File: src/rtl/cv32e40p_nmr_voter_monitor.sv
// N-way redundancy voter with per-channel saturating breakage monitors and event counters.
// Defining FT_RECOVERY_EN adds a probation path that lets a broken channel rejoin the vote.
module cv32e40p_nmr_voter_monitor #(
    parameter int N_CH           = 3,
    parameter int WIDTH          = 32,
    parameter int REG_OUT        = 0,
    parameter int INCREMENT      = 4,
    parameter int DECREMENT      = 1,
    parameter int COUNT_BIT      = 8,
    parameter int THRESHOLD      = 32,
    parameter int EVT_BIT        = 16,
    parameter int RECOVER_CYCLES = 256
) (
    input  logic                    clk,
    input  logic                    rst,
    input  logic                    valid_i,
    input  logic [N_CH*WIDTH-1:0]   to_vote_i,
    input  logic [N_CH-1:0]         set_broken_i,
    input  logic [N_CH-1:0]         clear_broken_i,
    output logic [WIDTH-1:0]        voted_o,
    output logic                    err_detected_o,
    output logic                    err_corrected_o,
    output logic                    err_uncorrectable_o,
    output logic                    all_broken_o,
    output logic [N_CH-1:0]         is_broken_o,
    output logic [EVT_BIT-1:0]      det_cnt_o,
    output logic [EVT_BIT-1:0]      unc_cnt_o
);
    // state        | meaning
    // ST_HEALTHY   | channel votes; error counter tracks disagreements
    // ST_BROKEN    | excluded from the vote; error counter frozen
    // ST_PROBATION | excluded; serving clean cycles before rejoining
    typedef enum logic [1:0] {
        ST_HEALTHY   = 2'd0,
        ST_BROKEN    = 2'd1,
        ST_PROBATION = 2'd2
    } state_e;

    localparam int CW      = $clog2(2*N_CH + 2);
    localparam int CNT_MAX = (1 << COUNT_BIT) - 1;

    state_e                 r_state [N_CH];
    logic [COUNT_BIT-1:0]   r_cnt [N_CH];
    logic [EVT_BIT-1:0]     r_det_cnt;
    logic [EVT_BIT-1:0]     r_unc_cnt;

    logic [WIDTH-1:0]       w_ch [N_CH];
    logic [N_CH-1:0]        w_healthy;
    logic [CW-1:0]          w_hcnt;
    logic [WIDTH-1:0]       w_low_word;
    logic [WIDTH-1:0]       w_voted;
    logic                   w_tie;
    logic [N_CH-1:0]        w_err;
    logic                   w_det;
    logic                   w_cor;
    logic                   w_unc;
    logic                   w_allb;
    logic [COUNT_BIT-1:0]   w_cnt_nxt [N_CH];
    logic [N_CH-1:0]        w_trip;

    // Walk downwards so the lowest-index healthy channel is the last one latched.
    always_comb begin
        w_hcnt     = '0;
        w_low_word = to_vote_i[WIDTH-1:0];
        for (int m = N_CH-1; m >= 0; m--) begin
            w_ch[m]      = to_vote_i[m*WIDTH +: WIDTH];
            w_healthy[m] = (r_state[m] == ST_HEALTHY);
            if (w_healthy[m]) begin
                w_hcnt     = w_hcnt + CW'(1);
                w_low_word = w_ch[m];
            end
        end
    end

    // With no healthy channel the tie branch yields channel 0 without raising a tie.
    always_comb begin
        logic [CW-1:0] w_ones;
        w_ones  = '0;
        w_voted = '0;
        w_tie   = 1'b0;
        for (int b = 0; b < WIDTH; b++) begin
            w_ones = '0;
            for (int m = 0; m < N_CH; m++) begin
                if (w_healthy[m] && w_ch[m][b]) w_ones = w_ones + CW'(1);
            end
            if ((w_ones << 1) > w_hcnt) begin
                w_voted[b] = 1'b1;
            end else if (((w_hcnt - w_ones) << 1) > w_hcnt) begin
                w_voted[b] = 1'b0;
            end else begin
                w_voted[b] = w_low_word[b];
                w_tie      = w_tie | (w_hcnt != '0);
            end
        end
    end

    always_comb begin
        for (int m = 0; m < N_CH; m++) begin
            w_err[m] = valid_i && w_healthy[m] && (w_ch[m] != w_voted);
        end
        w_det  = |w_err;
        w_unc  = valid_i && w_tie;
        w_cor  = w_det && !w_tie;
        w_allb = valid_i && (w_hcnt == '0);
    end

    always_comb begin
        int v_next;
        v_next = 0;
        for (int m = 0; m < N_CH; m++) begin
            v_next = int'(r_cnt[m]);
            if (w_err[m]) begin
                v_next = (v_next + INCREMENT > CNT_MAX) ? CNT_MAX : v_next + INCREMENT;
            end else if (valid_i) begin
                v_next = (v_next < DECREMENT) ? 0 : v_next - DECREMENT;
            end
            w_cnt_nxt[m] = COUNT_BIT'(v_next);
            w_trip[m]    = (v_next >= THRESHOLD);
        end
    end

`ifdef FT_RECOVERY_EN
    localparam int RW = $clog2(RECOVER_CYCLES + 1);
    logic [RW-1:0]   r_rec [N_CH];
    logic [N_CH-1:0] w_match;

    always_comb begin
        for (int m = 0; m < N_CH; m++) begin
            w_match[m] = (w_ch[m] == w_voted);
        end
    end
`endif

    always_ff @(posedge clk) begin
        if (rst) begin
            for (int m = 0; m < N_CH; m++) begin
                r_state[m] <= ST_HEALTHY;
                r_cnt[m]   <= '0;
`ifdef FT_RECOVERY_EN
                r_rec[m]   <= '0;
`endif
            end
            r_det_cnt <= '0;
            r_unc_cnt <= '0;
        end else begin
            for (int m = 0; m < N_CH; m++) begin
                if (set_broken_i[m]) begin
                    r_state[m] <= ST_BROKEN;
`ifdef FT_RECOVERY_EN
                    r_rec[m]   <= '0;
`endif
                end else if (clear_broken_i[m]) begin
                    r_state[m] <= ST_HEALTHY;
                    r_cnt[m]   <= '0;
`ifdef FT_RECOVERY_EN
                    r_rec[m]   <= '0;
`endif
                end else begin
                    case (r_state[m])
                        ST_HEALTHY: begin
                            r_cnt[m] <= w_cnt_nxt[m];
                            if (w_trip[m]) r_state[m] <= ST_BROKEN;
                        end
`ifdef FT_RECOVERY_EN
                        // Recovery run must be unbroken; an idle cycle restarts it.
                        ST_BROKEN: begin
                            if (valid_i && w_match[m]) begin
                                if (int'(r_rec[m]) + 1 >= RECOVER_CYCLES) begin
                                    r_state[m] <= ST_PROBATION;
                                    r_rec[m]   <= '0;
                                end else begin
                                    r_rec[m] <= r_rec[m] + RW'(1);
                                end
                            end else begin
                                r_rec[m] <= '0;
                            end
                        end
                        ST_PROBATION: begin
                            if (valid_i) begin
                                if (!w_match[m]) begin
                                    r_state[m] <= ST_BROKEN;
                                    r_rec[m]   <= '0;
                                end else if (int'(r_rec[m]) + 1 >= RECOVER_CYCLES) begin
                                    r_state[m] <= ST_HEALTHY;
                                    r_cnt[m]   <= COUNT_BIT'(THRESHOLD / 2);
                                    r_rec[m]   <= '0;
                                end else begin
                                    r_rec[m] <= r_rec[m] + RW'(1);
                                end
                            end
                        end
`endif
                        default: ;
                    endcase
                end
            end
            if (w_det && (r_det_cnt != '1)) r_det_cnt <= r_det_cnt + EVT_BIT'(1);
            if (w_unc && (r_unc_cnt != '1)) r_unc_cnt <= r_unc_cnt + EVT_BIT'(1);
        end
    end

    assign is_broken_o = ~w_healthy;
    assign det_cnt_o   = r_det_cnt;
    assign unc_cnt_o   = r_unc_cnt;

    generate
        if (REG_OUT != 0) begin : g_reg_out
            logic [WIDTH-1:0] r_voted;
            logic             r_det;
            logic             r_cor;
            logic             r_unc;
            logic             r_allb;

            always_ff @(posedge clk) begin
                if (rst) begin
                    r_voted <= '0;
                    r_det   <= 1'b0;
                    r_cor   <= 1'b0;
                    r_unc   <= 1'b0;
                    r_allb  <= 1'b0;
                end else begin
                    r_voted <= w_voted;
                    r_det   <= w_det;
                    r_cor   <= w_cor;
                    r_unc   <= w_unc;
                    r_allb  <= w_allb;
                end
            end

            assign voted_o             = r_voted;
            assign err_detected_o      = r_det;
            assign err_corrected_o     = r_cor;
            assign err_uncorrectable_o = r_unc;
            assign all_broken_o        = r_allb;
        end else begin : g_comb_out
            assign voted_o             = w_voted;
            assign err_detected_o      = w_det;
            assign err_corrected_o     = w_cor;
            assign err_uncorrectable_o = w_unc;
            assign all_broken_o        = w_allb;
        end
    endgenerate

endmodule
File: config.mk
export PLATFORM = ihp-sg13g2
export DESIGN_NAME = cv32e40p_nmr_voter_monitor
export DESIGN_NICKNAME = d
export VERILOG_FILES = /design/src/rtl/cv32e40p_nmr_voter_monitor.sv
export SDC_FILE = /design/constraint.sdc
export NUM_CORES = 1
export LEC_CHECK = 0
export BUFFER_PORTS_ARGS = -buffer_cell sg13g2_buf_2
export CORE_UTILIZATION = 45
export CTS_BUF_LIST = sg13g2_buf_2 sg13g2_buf_4 sg13g2_buf_8
export CTS_CLUSTER_SIZE = 8
export DETAILED_ROUTE_END_ITERATION = 8
export HOLD_SLACK_MARGIN = 0.06
export PLACE_DENSITY = 0.76
export SLEW_MARGIN = 10
export SYNTH_ARGS = -nofsm -noshare
export SYNTH_HDL_FRONTEND = slang
export SYNTH_SLANG_ARGS = --single-unit
export TNS_END_PERCENT = 50
File: constraint.sdc
create_clock -name clk -period 4.6 [get_ports clk]
set_input_delay 0.92 -clock clk [delete_from_list [all_inputs] [get_ports clk]]
set_output_delay 0.92 -clock clk [all_outputs]
set_load 0.05 [all_outputs]
== After elaboration in Yosys (flattened, before gate mapping) ==
Memories as Yosys holds them, arrays and structs flattened.
Cells that the tools add are included.

* $add $sub $neg: 106
* Magnitude comparators: 73
* Equality and inequality tests: 5
* Muxes and demuxes: 313
* Bitwise gates (word level): 47
* Reductions and logical operators: 114

{| class="wikitable"
|+ Operator list
! cell !! count
|-
| 32-bit 2-to-1 mux || 12
|-
| 1-bit 2-to-1 mux || 226
|-
| 3-bit > comparator || 64
|-
| 2-bit 2-to-1 mux || 64
|-
| 1-bit logical AND || 107
|-
| 32-bit by 7-bit >= comparator with 1-bit output, second input constant || 3
|-
| 32-bit by 9-bit > comparator with 1-bit output, second input constant || 3
|-
| 32-bit inequality test || 3
|-
| 1-bit by 1-bit adder with 2-bit output, second input constant || 32
|-
| 2-bit by 1-bit adder with 2-bit output, second input constant || 32
|-
| 2-bit subtractor || 32
|-
| 8-bit 2-to-1 mux || 6
|-
| 1-bit OR || 46
|-
| 16-bit by 1-bit adder with 16-bit output, second input constant || 2
|-
| 16-bit inequality test, second input constant || 2
|-
| 8-bit by 3-bit adder with 9-bit output, second input constant || 3
|-
| 9-bit 2-to-1 mux || 3
|-
| 8-bit by 1-bit subtractor with 9-bit output, second input constant || 3
|-
| 8-bit by 1-bit less-than comparator with 1-bit output, second input constant || 3
|-
| 3-bit by 1-bit adder with 3-bit output, second input constant || 2
|-
| 2-bit zero test || 3
|-
| 3-bit 2-to-1 mux || 2
|-
| 3-bit zero test || 1
|-
| 3-bit NOT || 1
|-
| other kinds (3) || 3
|}

* Flip-flop bits (word level): 32
* Bits in writable memories: 27
* Input bits: 105
* Logic and storage cells: 662
* Memories: 2

{| class="wikitable"
|+ Memories
! memory !! depth !! width !! read ports !! clocked after Yosys merged registers in !! write ports !! line !! text
|-
| r_cnt || 3 || 8 || 3 || 0 || 3 || 43 || <nowiki>logic [COUNT_BIT-1:0] r_cnt [N_CH];</nowiki>
|-
| r_state || 3 || 1 || 3 || 0 || 3 || 42 || <nowiki>state_e r_state [N_CH];</nowiki>
|}

== Logic depth before layout (Yosys ltp) ==
Gate-level depths: netlist of the first run.
An unclocked memory read counts as a cell.

* Word-level depth: 107
* Mapped depth: 17
* Mapped depth without buffers: 11

== Worst setup path after synthesis of the first run ==
No wires, ideal clock.

* Path kind: input -> output
* Start point: in to_vote_i[74]
* End point: out err_corrected_o
* Data arrival time: 2.437 ns
* Required time: 3.680 ns
* Setup slack: 1.243 ns
* Stages on the path: 12
* Buffers on the path: 3
* Cell sequence: buf_2 -> nor2_1 -> nor3_1 -> or4_1 -> buf_1 -> xnor2_1 -> nand3_1 -> nor4_2 -> a21o_2 -> and3_2 -> buf_8 -> nor2_1

* Elaborated cells between the ends (all ways): 84

{| class="wikitable"
|+ RTL lines
! item !! line !! text
|-
| from (decl) || 17 || <nowiki>input logic [N_CH*WIDTH-1:0] to_vote_i,</nowiki>
|-
| 1-bit logical AND || 84 || <nowiki>if (w_healthy[m] && w_ch[m][b]) w_ones = w_ones + CW'(1);</nowiki>
|-
| 2-bit 2-to-1 mux || 84 ||
|-
| 2-bit subtractor || 88 || <nowiki>end else if (((w_hcnt - w_ones) << 1) > w_hcnt) begin</nowiki>
|-
| 3-bit > comparator || 88 ||
|-
| 1-bit 2-to-1 mux || 88 ||
|-
| 1-bit 2-to-1 mux (*) || 86 || <nowiki>if ((w_ones << 1) > w_hcnt) begin</nowiki>
|-
| via voted_o[10] || 20 || <nowiki>output logic [WIDTH-1:0] voted_o,</nowiki>
|-
| 32-bit inequality test || 99 || <nowiki>w_err[m] = valid_i && w_healthy[m] && (w_ch[m] != w_voted);</nowiki>
|-
| 1-bit logical AND || 99 ||
|-
| 3-bit OR reduction (*) || 101 || <nowiki>w_det = |w_err;</nowiki>
|-
| 1-bit logical AND (*) || 103 || <nowiki>w_cor = w_det && !w_tie;</nowiki>
|-
| to (decl) || 22 || <nowiki>output logic err_corrected_o,</nowiki>
|}

The timed path passes the listed nets; every way through them passes the cells marked *.

==> results of run 1 <==
==> worst max-delay path, cell delays in order (launching register included) <==
cell      delay (ns)
dfrbpq_1        0.27
buf_1           0.25
buf_1           0.24
nor2b_1         0.17
buf_1           0.18
buf_1           0.17
o21ai_1         0.13
a21oi_1         0.08
nor4_1          0.18
nand4_1         0.22
nor4_2          0.13
a21o_2          0.17
and3_2          0.16
buf_1           0.22
inv_8           0.06
buf_2           0.14
==> flip-flops by register name (all words and copies together), names as in the netlist <==
signal     cells
r_cnt         24
det_cnt_o     16
unc_cnt_o     16
r_state        3
==> layout by cell type, fill, tap and decap left out, drive strengths merged <==
cell type	instances
o21ai	164
nand4	40
nor2	189
nand2b	44
xnor2	94
a22oi	63
mux2	31
inv	75
xor2	35
buf	310
or2	20
and2	12
a21oi	107
nor3	50
tiehi	59
a21o	31
dfrbpq	59
nand3b	16
and4	11
a221oi	48
nand3	26
nor2b	51
nor4	36
nand2	92
or3	7
and3	8
or4	8
==> power by group through the flow <==
stage	logic (W)	clock network (W)	registers, W
4_1_cts	0.000772	0.000433	0.000720
2_1_floorplan	0.000611	0	0.000728
3_3_place_gp	0.000758	0	0.000725
6_report	0.000790	0.000426	0.000720
3_5_place_dp	0.000769	0	0.000726
5_1_grt	0.000848	0.000456	0.000721
==> per-layer routing <==
metal | up-vias | share of wire
Metal5 | - | 0.0048
Metal4 | 37 | 0.089
Metal3 | 676 | 0.43
Metal2 | 5147 | 0.47
Metal1 | 5539 | -
==> cell type report <==
type / count / area, sq um
fillers: 2503 / 20300
inverters: 70 / 403
multi-input cells: 1183 / 12100
repair buffers: 293 / 2440
clock buffers: 17 / 401
flip-flops and latches: 59 / 2890
clock inverters: 5 / 27.2
tie cells: 59 / 428
==> metrics by stage <==
stage	instances	utilization	total power [W]	setup slack [ns]
2_1_floorplan	1566	-	0.00134	1.24
3_3_place_gp	1664	0.469	0.00148	0.755
3_5_place_dp	1664	0.469	0.00149	0.711
4_1_cts	1686	0.480	0.00192	0.711
5_1_grt	1686	0.480	0.00202	0.521
6_report	1686	0.480	0.00194	0.684
==> cell families (layout without fill, tap and decap cells) <==
| kind of cell | count (synthesis) | in the layout | synth area share |
|---|---|---|---|
| mux | 31 | 31 | 0.0315 |
| compound gates | 413 | 413 | 0.237 |
| flops | 59 | 59 | 0.162 |
| simple gates | 610 | 610 | 0.306 |
| other cells | 1 | 59 | 0.000406 |
| buf+inv | 265 | 385 | 0.158 |
| xor+xnor | 129 | 129 | 0.105 |
==> final timing paths <==
path / start / endpoint / slack (ns)
setup / recovery: r_state[1] / err_detected_o / 0.68
setup reg to reg: r_state[1] / r_state[2] / 1.38
hold reg to reg: r_cnt[2][0] / r_cnt[2][0] / 0.31
hold / removal: r_cnt[2][0] / r_cnt[2][0] / 0.31
==> run_results.csv, run 1 <==
group,metric,value,unit
hold_path,min_path_type,"flop to flop",
pwr,seqPwrFrac,0.372,
setup_path,critical_path_required,3.68,ns
clock_tree,clk_latency,0.22,ns
sta,worst_slew_pin_slew,0.518,ns
pwr,p_per_area,103,nW/um^2
clock_tree,cts_root_buffer,"buf_8",
global_routing,busiest_layer,"Metal2",
setup_path,cp.arrival,3.00,ns
global_routing,metal3_usage,0.175,
pwr,peakVddDrop,5100,uV
floorplan,nWellTaps,0,
route,vias,11400,
sta,fin_crit_sh,0.851,
run,maxCapViolCount,0,
clock_tree,clock-sinks,59,
final_layout,drive_gt1_frac,0.126,
route,drc,0,
sta,fanout_violations,1,
floorplan,ioPinCount,176,
clock_tree,hold_buffers,0,
sta,hold_slack,0.312,ns
pwr,p_clk_frac,0.220,
status,status,"finished, violations left",
floorplan,placeableCoreArea,39100,sq um
global_routing,grt.total_usage,0.113,
sta,rsz0062_at_grt,"no",
synthesis,synth_most_common_cell,"nor2_1",
route,drt_iter0_drc,1064,
global_routing,use_metal4,0.00691,
sta,finalSetupViolCount,0,
synthesis,synth_area_leaders,"dfrbpq_1 16%, o21ai_1 8.3%, xnor2_1 7.6%",
clock_tree,htreeDepth,4,
pwr,leakage,1330,nW
setup_path,cp_max_fo,8,
status,violations,"fanout limit",
sta,min_period,3.92,ns
route,wl_per_cell,28.6,um
pwr,power.internal,0.00125,W
final_layout,finalInstanceArea,18700,sq um
global_routing,grt_overflow,0,
route,wl_metal3,20900,um
final_layout,areaGrowthSynthToFinish,4.93,%
route,antenna_left,0,
synthesis,postSynthRegisterBits,59,
synthesis,post_synth_num_cell_types,41,
floorplan,start_util,0.457,
global_routing,grt_pass1_wl,73100,um
route,routed_via_density,6.76,
synthesis,avgSynthCellArea,11.8,sq um
place,port_buffers,175,
pwr,p_sw,0.000688,W
synthesis,synthTopCellsByCount,"185 x nor2_1, 164 x o21ai_1, 107 x a21oi_1",
floorplan,die_x,234,um
place,placed_cell_area,18300,sq um
setup_path,path_class,"flop to output pin",
synthesis,synth.top_cell.area_share,0.162,
floorplan,rows,52,
final_layout,nets,1788,
clock_tree,clkTransAtPathRegs,0.03,ns
hold_path,min_path_cells,2,
floorplan,dieArea,54900,sq um
global_routing,grt_util_metal2,0.280,
route,wl_metal2,22800,um
pwr,p_sw_frac,0.356,
clock_tree,cts_buffers,17,
sta,max_freq,0.255,GHz
place,gp_congestion,0.639,
setup_path,critPathLaunchType,"flop",
sta,fin_setup_tns,0,ns
place,dp_hpwl,40200,um
route,dr.pass1.iters,5,
clock_tree,cts_tree,"built",
clock_tree,ctsResizeCount,0,
clock_tree,cts_setup_buffers,0,
sta,maxSlewHeadroom,0.793,
synthesis,mappedNetlistArea,17900,sq um
sta,slew_viol_final,0,
global_routing,grt_antenna_before_repair,0,
route,drt-total-wl,48200,um
sta,fin_worst_skew,0.00370,ns
sta,finalHoldViolCount,0,
route,metal4_length,4270,um
synthesis,ys_seq_area_frac,0.162,
global_routing,grt_pass1_vias,10800,
synthesis,yosys.area.top_type,"dfrbpq_1",
global_routing,grt_max_degree,17,
floorplan,die_y,234,um
synthesis,synth_ff_type,"dfrbpq_1",
pwr,combinationalPowerShare,0.408,
setup_path,critPathCaptureType,"output pin",
setup_path,reg2regPathDepth,17,
synthesis,syn_inst,1508,
clock_tree,clockBufferDepth,2,
synthesis,yosys_warnings,1,
final_layout,diodes,0,
Note: power is estimated with default switching activity, not from simulation.
==> inputs of run 2 (changes only) <==
CTS_BUF_LIST = sg13g2_buf_16   (was sg13g2_buf_2 sg13g2_buf_4 sg13g2_buf_8)
CTS_CLUSTER_DIAMETER = 100   (was not set)
==> run 2 against run 1 <==
  * The flow still finishes with violations (fanout limit)
  * Power increased by 16%
  * First-iteration DRC count decreased by 2.9%
  * Die area unchanged
  * Clock skew decreased by 0.00052 ns
  * Hold slack got worse by 0.00090 ns
  * Critical path depth decreased by 2
  * Clock-buffer cell count unchanged
  * Utilization increased by 0.95 points
  * Sequential cell count unchanged
  * Final cell count unchanged
  * Combinational power about the same
==> run_results.csv, run 2 (synthesis results as in run 1) <==
group,metric,value,unit
sta,fin_crit_sh,0.851,
clock_tree,clockBufferDepth,2,
floorplan,nWellTaps,0,
clock_tree,cts_setup_buffers,0,
sta,maxSlewHeadroom,0.786,
sta,finalHoldViolCount,0,
final_layout,layout.cells.non_filler,1686,
setup_path,critPathTopFamily,"compound AO/OA/AOI/OAI gates",
place,port_buffers,175,
sta,finalSetupViolCount,0,
global_routing,grt_antenna_before_repair,0,
final_layout,regMostFlops,"r_cnt",
pwr,total_power,0.00224,W
place,dp_hpwl,40200,um
final_layout,diodes,0,
floorplan,start_util,0.457,
place,gp_congestion,0.639,
global_routing,grt_overflow,0,
clock_tree,cts_buffers,17,
setup_path,crit_chain,"buf_2 -> buf_1 -> xor2_1 -> a22oi_1 -> o21ai_1 -> nand4_1 -> nor4_2 -> a21oi_1 -> o21ai_1 -> and3_2 -> buf_1 -> inv_8 -> buf_2",
setup_path,path_class,"input port to output pin",
clock_tree,hold_buffers,0,
global_routing,grt_max_degree,17,
sta,fin_worst_skew,0.00318,ns
clock_tree,cts_tree,"built",
clock_tree,clkTransAtPathRegs,0.02,ns
setup_path,critPathBufInv,5,
setup_path,cp_max_fo,8,
sta,fanout_violations,1,
status,status,"finished, violations left",
sta,max_freq,0.255,GHz
hold_path,min_path_type,"flop to flop",
sta,slew_viol_final,0,
sta,min_period,3.92,ns
status,violations,"fanout limit",
final_layout,areaGrowthSynthToFinish,7.00,%
clock_tree,htreeDepth,4,
global_routing,grt_pass1_vias,10800,
floorplan,placeableCoreArea,39100,sq um
pwr,leakage,1320,nW
floorplan,rows,52,
route,routed_via_density,6.79,
setup_path,critical_path_required,3.68,ns
sta,hold_slack,0.311,ns
sta,worst_slew_pin_slew,0.537,ns
final_layout,fillers,2458,
route,antenna_left,0,
global_routing,grt.total_usage,0.113,
route,drc,0,
place,dp_cells,1664,
clock_tree,clk_latency,0.21,ns
route,dr.pass1.iters,5,
final_layout,final_common_cell,"nor2_1",
final_layout,drive_gt1_frac,0.126,
setup_path,critPathCaptureType,"output pin",
clock_tree,cts_root_buffer,"buf_16",
route,vias,11400,
route,wl_per_cell,28.7,um
floorplan,die_x,234,um
place,pre_cts_ws,0.711,ns
pwr,peakVddDrop,2640,uV
setup_path,critPathLaunchType,"input port",
setup_path,reg2reg_setup_slack,1.40,ns
setup_path,slowest_delay,0.29,ns
floorplan,dieArea,54900,sq um
route,drt_iter0_drc,1033,
clock_tree,ctsResizeCount,0,
floorplan,die_y,234,um
final_layout,final_cell_mix,"185 x nor2_1, 175 x buf_2, 164 x o21ai_1, 118 x buf_1, 107 x a21oi_1",
route,drt-total-wl,48400,um
final_layout,nets,1788,
floorplan,ioPinCount,176,
setup_path,cp.arrival,3.00,ns
final_layout,largest_register_ffs,24,
sta,rsz0062_at_grt,"no",
sta,fin_setup_tns,0,ns
clock_tree,clock-sinks,59,
run,maxCapViolCount,0,
sta,finalWorstSetupSlack,0.685,ns
setup_path,crit_slowest_cell,"o21ai_1",
global_routing,grt_pass1_wl,73400,um
pwr,p_per_area,117,nW/um^2
==> run 2: through the flow <==
step	cell area (sq um)	util
6_report	19100	0.489
3_5_place_dp	18300	0.469
4_1_cts	19100	0.489
5_1_grt	19100	0.489
2_1_floorplan	18300	-
3_3_place_gp	18300	0.469
==> run 2: worst paths after layout <==
kind                      from              to  cells after the start
hold / removal     r_cnt[2][1]     r_cnt[2][1]                      2
setup reg to reg    r_state[1]      r_state[2]                     17
hold reg to reg    r_cnt[2][1]     r_cnt[2][1]                      2
setup / recovery  to_vote_i[1]  err_detected_o                     13
==> run 2: layer usage <==
metal	wire, um	share of wire	track usage	vias to the layer above
Metal4	4090	0.084	0.00580	27
Metal1	-	-	-	5547
Metal3	21000	0.43	0.176	672
Metal5	195	0.0040	0.000571	-
Metal2	23100	0.48	0.283	5201
==> run 2: cell type report <==
cell class,instances,area (sq um),share of cell area
sequential,59,2890,0.151
tie,59,428,0.0224
multi-input combinational,1183,12100,0.636
clock inverter,5,27.2,0.00142
clock buffer,17,771,0.0404
timing repair buffer,293,2440,0.128
inverter,70,403,0.0211
==> run 2: worst min-delay path, cell delays in order, from the launching register on <==
cell and delay, ns:
dfrbpq_1 0.19, nand2_1 0.04, o21ai_1 0.04
==> run 2: report_power, final <==
| part | internal [W] | total, W | switching, W |
|---|---|---|---|
| Combinational | 0.000265 | 0.000790 | 0.000525 |
| Sequential | 0.000710 | 0.000721 | 0.0000105 |
| Clock | 0.000535 | 0.000733 | 0.000197 |
